**config.mk**
```make
export PLATFORM = asap7
export DESIGN_NAME = program_sequencer
export DESIGN_NICKNAME = d
export VERILOG_FILES = /design/src/rtl/micro_pkg.sv /design/src/rtl/program_sequencer_sat_counter.sv /design/src/rtl/program_sequencer.sv
export SDC_FILE = /design/constraint.sdc
export NUM_CORES = 1
export LEC_CHECK = 0
export ABC_AREA = 1
export BUFFER_PORTS_ARGS = -buffer_cell BUFx2_ASAP7_75t_R
export CAP_MARGIN = 30
export CORE_MARGIN = 2
export CORE_UTILIZATION = 45
export CORNER = TC
export CTS_BUF_LIST = BUFx2_ASAP7_75t_R
export DETAILED_ROUTE_END_ITERATION = 10
export GPL_ROUTABILITY_DRIVEN = 0
export GPL_TIMING_DRIVEN = 0
export PLACE_DENSITY = 0.78
export RECOVER_POWER = 25
export SYNTH_ARGS = -nofsm -noshare
export SYNTH_HDL_FRONTEND = slang
export SYNTH_SLANG_ARGS = --single-unit
```
**constraint.sdc**
```tcl
# times in ps, capacitances in fF
create_clock -name clk -period 530 [get_ports clk]
set_input_delay 79.5 -clock clk [delete_from_list [all_inputs] [get_ports clk]]
set_output_delay 79.5 -clock clk [all_outputs]
set_load 3 [all_outputs]
```
**src/rtl/micro_pkg.sv**
```systemverilog
// Definitions shared by the fetch sequencer and the instruction decoder:
// FSM state encoding, default address width and jump opcodes.
package micro_pkg;

    typedef enum logic [1:0] {
        S_BOOT = 2'd0,
        S_RUN  = 2'd1,
        S_WAIT = 2'd2
    } ps_state_t;

    localparam int ADDR_W = 8;

    localparam logic [3:0] JMP_OP  = 4'b1110;
    localparam logic [3:0] CJMP_OP = 4'b1111;

endpackage

```
**src/rtl/program_sequencer_sat_counter.sv**
```systemverilog
// Enable-driven saturating up-counter with asynchronous active-low clear
// and a synchronous soft clear.
module sat_counter #(
    parameter int W = 16
) (
    input  logic         clk,
    input  logic         rst_n,
    input  logic         srst,
    input  logic         en,
    output logic [W-1:0] count
);

    logic [W-1:0] count_r;

    // Count register: clears, then increments on enable until all-ones.
    always_ff @(posedge clk or negedge rst_n) begin
        if (!rst_n) begin
            count_r <= {W{1'b0}};
        end else if (srst) begin
            count_r <= {W{1'b0}};
        end else if (en && (count_r != {W{1'b1}})) begin
            count_r <= count_r + {{(W-1){1'b0}}, 1'b1};
        end else begin
            count_r <= count_r;
        end
    end

    assign count = count_r;

endmodule

```
**src/rtl/program_sequencer.sv**
```systemverilog
// Fetch sequencer: owns the program counter, selects the next program-memory
// address from decoder jump requests, and absorbs memory wait states.
module program_sequencer
    import micro_pkg::*;
#(
    parameter int ADDR_W_P = ADDR_W,
    parameter int CNT_W    = 16
) (
    input  logic                clk,
    input  logic                reset_n,
    input  logic                jump,
    input  logic                conditional_jump,
    input  logic [3:0]          jump_address,
    input  logic                dont_jmp,
    input  logic                hold,
    input  logic                pm_ready,
    output logic [ADDR_W_P-1:0] pm_addr,
    output logic [ADDR_W_P-1:0] pc,
    output logic                instr_valid,
    output logic [CNT_W-1:0]    fetch_count,
    output logic [7:0]          from_PS
);

    ps_state_t             state_r;
    ps_state_t             next_state_s;
    logic [ADDR_W_P-1:0]   pc_r;
    logic [ADDR_W_P-1:0]   pend_addr_r;
    logic [ADDR_W_P-1:0]   pm_addr_s;
    logic [ADDR_W_P-1:0]   target_s;
    logic [ADDR_W_P-1:0]   pc_inc_s;
    logic                  pc_load_s;
    logic                  pend_load_s;
    logic                  instr_valid_s;

    assign pc_inc_s = pc_r + {{(ADDR_W_P-1){1'b0}}, 1'b1};
    // Jumps only replace the low nibble, so targets never leave the page.
    assign target_s = {pc_r[ADDR_W_P-1:4], jump_address};

    // Next-address selection and FSM transitions.
    always_comb begin
        next_state_s  = state_r;
        pm_addr_s     = {ADDR_W_P{1'b0}};
        pc_load_s     = 1'b0;
        pend_load_s   = 1'b0;
        instr_valid_s = 1'b0;
        case (state_r)
            S_BOOT: begin
                next_state_s = S_RUN;
            end
            S_RUN: begin
                if (hold) begin
                    pm_addr_s = pc_r;
                end else if (jump) begin
                    pm_addr_s = target_s;
                end else if (conditional_jump && !dont_jmp) begin
                    pm_addr_s = target_s;
                end else begin
                    pm_addr_s = pc_inc_s;
                end
                if (hold) begin
                    next_state_s = S_RUN;
                end else if (pm_ready) begin
                    pc_load_s     = 1'b1;
                    instr_valid_s = 1'b1;
                end else begin
                    next_state_s = S_WAIT;
                    pend_load_s  = 1'b1;
                end
            end
            S_WAIT: begin
                pm_addr_s = pend_addr_r;
                if (pm_ready) begin
                    pc_load_s    = 1'b1;
                    next_state_s = S_RUN;
                end else begin
                    next_state_s = S_WAIT;
                end
            end
            default: begin
                next_state_s = S_BOOT;
            end
        endcase
    end

    // State, program counter and pending-address registers.
    always_ff @(posedge clk or negedge reset_n) begin
        if (!reset_n) begin
            state_r     <= S_BOOT;
            pc_r        <= {ADDR_W_P{1'b0}};
            pend_addr_r <= {ADDR_W_P{1'b0}};
        end else begin
            state_r <= next_state_s;
            if (pc_load_s) begin
                pc_r <= pm_addr_s;
            end
            if (pend_load_s) begin
                pend_addr_r <= pm_addr_s;
            end
        end
    end

    sat_counter #(
        .W (CNT_W)
    ) u_fetch_cnt (
        .clk   (clk),
        .rst_n (reset_n),
        .srst  (1'b0),
        .en    (pc_load_s),
        .count (fetch_count)
    );

    assign pm_addr     = pm_addr_s;
    assign pc          = pc_r;
    assign instr_valid = instr_valid_s;
    assign from_PS     = 8'h00;

endmodule

```
# == Word level (Yosys, flattened, before mapping) ==
# Index checks and enable logic that the tools add are counted.
# word_totals
ff_bits,34
latchBits,0
mem_bits_rw,0
romBits,0
in_bits,11
word_cells,29
memories,0
# op_classes
addsub,2
n_mul,0
n_div,0
order_cmp,0
n_eq_ne,4
shift,0
muxes,15
bitwise,0
reduce_logical,4
# ops
operator,count
$mux 8,3
$add 16x1->16 const B,1
$ne 16x16->1 const B,1
$pmux 8 s2,1
$add 8x1->8 const B,1
$mux 1,6
$mux 2,3
$pmux 2 s3,1
$ne 3x3->1 const B,1
$eq 2x1->1 const B,1
$eq 2x2->1 const B,1
$logic_and 1x1->1,2
$logic_not 2->1,1
$pmux 1 s2,1
$logic_not 1->1,1

# == Longest topological paths before layout ==
# Gate-level depths: netlist of run 1.
# logic_depth
depth_word,6
mapped_depth,8

# == Modules after synthesis ==
# Synthesis of run 1 repeated with hierarchy kept, for this count alone.
# unflattened
cells_unflattened,297
area_unflattened_um2,38.375
# modules_own_cells
mod,n_inst,cells_per_inst,area_per_inst_um2
program_sequencer,1,155,19.523
sat_counter,1,142,18.852

# == Worst setup path after synthesis of run 1 ==
# No wires, ideal clock.
# synth_path
kind,register to output
from,register state_r[0]
to,output port pm_addr[0]
arrival_ps,229.3
t_required_ps,450.5
setup_slack_ps,221.2
stages_incl_launch_ff,8
path_buffers,0
path_cell_list,DFFASRHQNx1 -> NOR2x2 -> NAND2x1 -> INVx1 -> OA21x2 -> OA21x2 -> NOR2x1 -> INVx1
# synth_between
elab_chain_len,2
word_cells_on_any_way,3
# synth_rtl
item,line_no,source
start: declaration,program_sequencer.sv:24,ps_state_t state_r;
start signal: assignment,program_sequencer.sv:92,state_r <= next_state_s;
$eq 2x2->1 / $eq 2x1->1 (equally long branches),program_sequencer.sv:46,case (state_r)
$pmux 8 s2 *,program_sequencer.sv:46,
end: declaration,program_sequencer.sv:17,"output logic [ADDR_W_P-1:0] pm_addr,"
# Mark *: on every way between the ends. The rest lies on a longest branch, timed or not.

# == Worst setup path after layout of run 1 ==
# layout_path
from,register state_r[0]
to,output port pm_addr[3]
# Same word-level chain as after synthesis.

==> results of run 1 <==
-- routing by layer --
metal | vias to the layer above | track usage | wire length, µm
M1 | 903 | - | -
M2 | 1219 | 0.105 | 250
M3 | 116 | 0.0915 | 298
M4 | 26 | 0.0251 | 63
M5 | 0 | 0.0110 | 16
M6 | 0 | 0 | 0
M7 | - | 0 | 0
-- metrics by stage --
stage	util	hold slack [ps]	cell area, µm²
after global placement	0.563	61.9	40.7
after global routing	0.570	47.6	41.2
final	0.570	48.5	41.2
after detailed placement	0.563	61.5	40.7
after floorplan	-	58.3	35.8
after CTS	0.570	50.9	41.2
-- power groups by stage --
stage	clock network, mW	logic [mW]	registers, mW
finish	0.0371	0.256	0.148
global route	0.0406	0.270	0.151
CTS	0.0383	0.260	0.149
detailed placement	0	0.259	0.151
global placement	0	0.257	0.151
floorplan	0	0.207	0.147
-- cells in the final DEF, fill, tap and decap left out, drive strengths merged --
cell / Yosys / final
NAND3: 4 / 4
TIELO: 1 / 8
NOR3: 3 / 3
AND2: 11 / 11
DFFASRHQN: 34 / 34
AO32: 4 / 4
INV: 52 / 52
BUF: 11 / 61
OAI21: 6 / 6
NAND2: 25 / 25
AOI21: 27 / 27
NOR2: 38 / 38
OR3: 1 / 1
AO221: 1 / 1
XOR2: 16 / 16
AND3: 6 / 6
TIEHI: 1 / 34
AO21: 6 / 6
OA21: 8 / 8
-- state kept, by name, indices dropped and copies added (netlist names) --
signal and flops:
u_fetch_cnt.count 16, pend_addr_r 8, state_r 2, pc 8
-- cell type report --
class	count	share of cell area
Clock buffer	7	0.0124
Inverter	52	0.0598
Multi-Input combinational cell	156	0.424
Tie cell	42	0.0446
Buffer	11	0.0262
Tap cell	62	0.0439
Timing Repair Buffer	43	0.0761
Sequential cell	34	0.313
-- cells by family (layout without fill, tap and decap cells) --
logic type,after synthesis,in the layout,synth area share
buffers and inverters,63,113,0.104
other,2,42,0.00257
flip-flops,34,34,0.379
XOR/XNOR,16,16,0.0776
AO/OA/AOI/OAI,52,52,0.171
AND/OR/NAND/NOR,88,88,0.266
-- critical path, stage by stage (launching register included) --
cell and delay [ps]:
DFFASRHQNx1 91, NOR2x2 36, NAND2x1 29, INVx1 21
OA21x2 23, OA21x2 18, NOR2x1 19, INVx1 11
BUFx2 24
-- worst max path at each step --
| stage | from | end | slack [ps] | cells after the start |
|---|---|---|---|---|
| after floorplan | state_r[0] | pm_addr[0] | 221 | 7 |
| after global placement | hold | pm_addr[3] | 181 | 9 |
| after detailed placement | hold | pm_addr[3] | 181 | 9 |
| after CTS | state_r[0] | pm_addr[2] | 122 | 8 |
| after global routing | state_r[0] | pm_addr[3] | 108 | 8 |
| final | state_r[0] | pm_addr[3] | 124 | 8 |
==> impl_results.md, run 1 <==
- Status: completed
- Via/cell ratio: 5.56
- Num ports: 52
- Total power: 0.441 mW
- Worst-margin pin slew: around 160 ps
- Startpoint class of the critical path: flip-flop
- Final instance count without filler cells: between 400 and 500
- Crit end category: primary output
- DRC: 0
- First-pass DRT Iterations: 2
- First-pass GRT wire length: between 1000 and 1500 µm
- Pin count of the biggest net entering global routing: 35
- Count leader, synth: INVx1
- Required @ worst endpoint: around 450 ps
- Final ANT Viol Nets: 0
- Total wire length: ~630 µm
- Number of H-tree levels: 2
- R2r endpoint: u_fetch_cnt.count[12]
- Synth unique cells: 30
- Synth Flop Type: DFFASRHQNx1
- Synth warn: 1
- Setup ws final: 124 ps
- Top cells by count, synth: INVx1, DFFASRHQNx1, NOR2x1
- Mapped Avg Cell Area: roughly 0.13 µm²
- Slew headroom: 0.514
- Multi-input gate area: around 17 µm²
- Share of cells above drive strength 1: 0.333
- Flop pwr share: 0.336
- Sw power: 0.207 mW
- Wire length per cell: 1.54 µm
- Period minus WS final: ~410 ps
- Clock Latency Late Sink: about 51 ps
- Clock share of power: 0.084
- Pwr/cell area: ~11000 nW/µm²
- Core Area: 72.3 µm²
- Final Cycle Share: 0.767
- Leakage: roughly 29 nW
- Overflow after GRT: 0
- Mapped Area: around 34 µm²
- Fillers: ~430
- Number of setup violations in the final report: 0
- Clock sinks: 34
- Longest Clk Path Bufs: 2
- Placed insts: 400
- RSZ-0062 raised after global routing: false
- Post-Syn Instances: around 260
- Sequential area share after synthesis: 0.379
- Synth top area cells: DFFASRHQNx1, AOI21x1, NOR2x1, INVx1, XOR2x2
- CP arrival: 327 ps
- Slack of the worst reg-to-reg path: about 220 ps
- Hpwl dp: 495 µm
- Vias in the first global route: about 2100
- Register Area: approximately 13 µm²
- Area leader, netlist: DFFASRHQNx1
- R2R cell count: 8
- Root Buffer: BUFx2
- Hold crit path type: in -> async
- Max Clock Skew: about 4.6 ps
- # hold bufs at CTS: 0
- CTS clock-pin slew for the worst setup and hold paths: roughly 31 ps
- R2r startpoint: state_r[0]
- Drt first-iter violations: 50
- Die height: between 10 and 15 µm
- Area share of the largest cell type after synthesis: 0.379
- Setup TNS: 0 ps
- Postcts setup bufs: 0
- Chip width: about 13 µm
- #FFs+latches synth: 34
- Synth-to-Final Area Change: 21.2%
- Worst vdd ir: between 2 and 2.5 mV
- Post-synth ARST share: 1.00
- Final Max Slew Viols: 0
- Std cell rows: 31
- Starting Density: 0.470
- Final hold violations: 0
- ANT cells: 0
- Final net count: ~360
- Critical path type: reg -> out
- Post-Place Worst Slack: 181 ps
- Num CTS Buffers: 5
- Die area: 161 µm²
- Post-CTS Resized: 0
- I/O Buffers: 43
- P_int: 0.234 mW
- Gate power share: 0.580
- Max Fanout on Critical Path: 8
- Sw frac: 0.470
- DR vias: ~2300
- Peak Freq: 2.46 GHz
- Max-cap violations: 0
- TritonCTS clock tree: built
- Total Routing Usage GR: 0.0477
Power figures use the tool's default switching activity.
==> run 2, diff against run 1 <==
==> constraint.sdc (replaced) <==
# times in ps, capacitances in fF
create_clock -name clk -period 400 [get_ports clk]
set_input_delay 60 -clock clk [delete_from_list [all_inputs] [get_ports clk]]
set_output_delay 60 -clock clk [all_outputs]
set_load 3 [all_outputs]
==> run 2 against run 1 <==
Net effect: sequential power rose by 32%; utilization up 0.24 points; non-clock buffer count grew 2; clock-buffer cell count unchanged; critical path depth rose by 1; design area rose by 0.42%; total power rose by 33%; sequential cell count unchanged; combinational power grew 35%; wire length grew 0.64%; clock power is 32% higher; clock skew rose by 0.060 ps; largest power group unchanged.
==> impl_results.md, run 2 (same netlist as run 1, synthesis figures left out) <==
- Status: completed
- Startpoint class of the critical path: flip-flop
- Vias in the first global route: roughly 2100
- Delay of the slowest critical-path stage: ~78 ps
- Max Fanout on Critical Path: 8
- DRC: 0
- Most common cell after layout, fill and taps aside: BUFx2
- Max Clock Skew: roughly 4.6 ps
- Hpwl dp: just under 500 µm
- Crit path cell chain: INVx4 -> NOR2x2 -> NAND2x1 -> INVx1 -> OA21x2 -> OA21x2 -> NOR2x1 -> INVx1 -> BUFx2
- Wire length per cell: approximately 1.5 µm
- Hold crit path type: in -> async
- Most frequent cells in the layout: BUFx2, INVx1, DFFASRHQNx1, TIEHIx1, NOR2x1
- I/O Buffers: 43
- M4 WL post-DR: 64 µm
- Critical Path End: pm_addr[2]
- Leakage: 28.8 nW
- Pwr/cell area: 14200 nW/µm²
- Placed insts: 400
- Total power: around 0.59 mW
- Die height: 12.7 µm
- M3 Wirelength: 299 µm
- Post-route cell area: 41.4 µm²
- Total Routing Usage GR: 0.0477
- Number of flip-flops in the largest register: 16
- Final Cycle Share: 0.946
- Overflow after GRT: 0
- Worst-margin pin slew: roughly 160 ps
- Number of H-tree levels: 2
- Std cell rows: 31
- CP arrival: between 300 and 400 ps
- Final Max Slew Viols: 0
- Fillers: ~430
- Chip width: approximately 13 µm
- RSZ-0062 raised after global routing: false
- Die area: between 150 and 200 µm²
- Max-cap violations: 0
- First-pass GRT wire length: 1010 µm
- CP max-delay cell: DFFASRHQNx1
- Via/cell ratio: 5.54
- Synth-to-Final Area Change: 21.7%
- Total wire length: between 600 and 700 µm
- Critical path type: reg -> out
- Slew headroom: 0.515
- Crit end category: primary output
- ANT cells: 0
- M2 wire length: about 250 µm
- Core Area: between 70 and 80 µm²
- Root Buffer: BUFx2
- Final ANT Viol Nets: 0
- Drt first-iter violations: slightly above 50
- Num ports: 52
- Longest Clk Path Bufs: 2
- R2r endpoint: u_fetch_cnt.count[12]
- R2r startpoint: state_r[0]
- Final net count: between 300 and 400
- Period minus WS final: about 380 ps
- TritonCTS clock tree: built
- Crit path from: state_r[1]
- Final hold violations: 0
- Final Util: 0.572
- Placed cell area: 40.7 µm²
- Starting Density: 0.470
- Clock Latency Late Sink: approximately 51 ps
- Final instance count without filler cells: between 400 and 500
- Num CTS Buffers: 5
- # hold bufs at CTS: 0
- CTS clock-pin slew for the worst setup and hold paths: around 31 ps
- Clock sinks: 34
- Peak Freq: approximately 2.6 GHz
- Number of setup violations in the final report: 0
- Worst vdd ir: between 3 and 4 mV
- First-pass DRT Iterations: 2
- Required @ worst endpoint: around 340 ps
- Pin count of the biggest net entering global routing: 35
- R2R cell count: 9
- Share of cells above drive strength 1: 0.337
- DR vias: around 2300
- Slack of the worst reg-to-reg path: around 83 ps
- Setup TNS: 0 ps
==> run 2: how the worst min path moves through the flow <==
stage                                  endpoint  cells past startpoint
after floorplan                           pc[0]                      0
after global placement    u_fetch_cnt.count[15]                      1
after detailed placement  u_fetch_cnt.count[15]                      1
after CTS                                 pc[7]                      1
after global routing                 state_r[0]                      1
final                                state_r[0]                      1
==> run 2: what timing repair did <==
item / 4_1_cts / 5_1_grt
resized for setup: 0 / 0
setup buffers: 0 / 2
endpoints found under the setup margin: 0 / 3
==> run 2: critical path, delay by kind of cell (launching register included) <==
family          cells  cell delay (ps)
compound gates      2               41
buf+inv             4               78
flops               1               78
simple gates        3               68
==> run 2: per-layer routing <==
metal	global-route usage	part of all wire
M2	0.105	0.40
M3	0.0915	0.47
M4	0.0251	0.10
M5	0.0110	0.025
M6	0	0
M7	0	0
==> run 2: cell type report <==
cell class / count / area (µm²) / area share
plain buffers: 11 / 1.08 / 0.0261
clock buffers: 7 / 0.510 / 0.0123
inverters: 52 / 2.46 / 0.0595
multi-input cells: 156 / 17.5 / 0.423
flip-flops and latches: 34 / 12.9 / 0.311
well taps: 62 / 1.81 / 0.0437
tie cells: 42 / 1.84 / 0.0444
repair buffers: 45 / 3.31 / 0.0800
==> run 2: power breakdown <==
| group | total [mW] | leakage, nW | switching, mW | internal [mW] |
|---|---|---|---|---|
| Sequential | 0.195 | 6.01 | 0.0437 | 0.151 |
| Clock | 0.0490 | 0.477 | 0.0313 | 0.0177 |
| Combinational | 0.345 | 22.3 | 0.200 | 0.145 |
| Total | 0.589 | 28.8 | 0.275 | 0.313 |
==> run 2: through the flow <==
stage,worst slack (ps),hold slack [ps]
floorplan,111,38.8
global placement,73.8,61.9
detailed placement,73.6,61.5
CTS,11.3,31.4
global route,6.77,28.1
finish,21.6,28.8
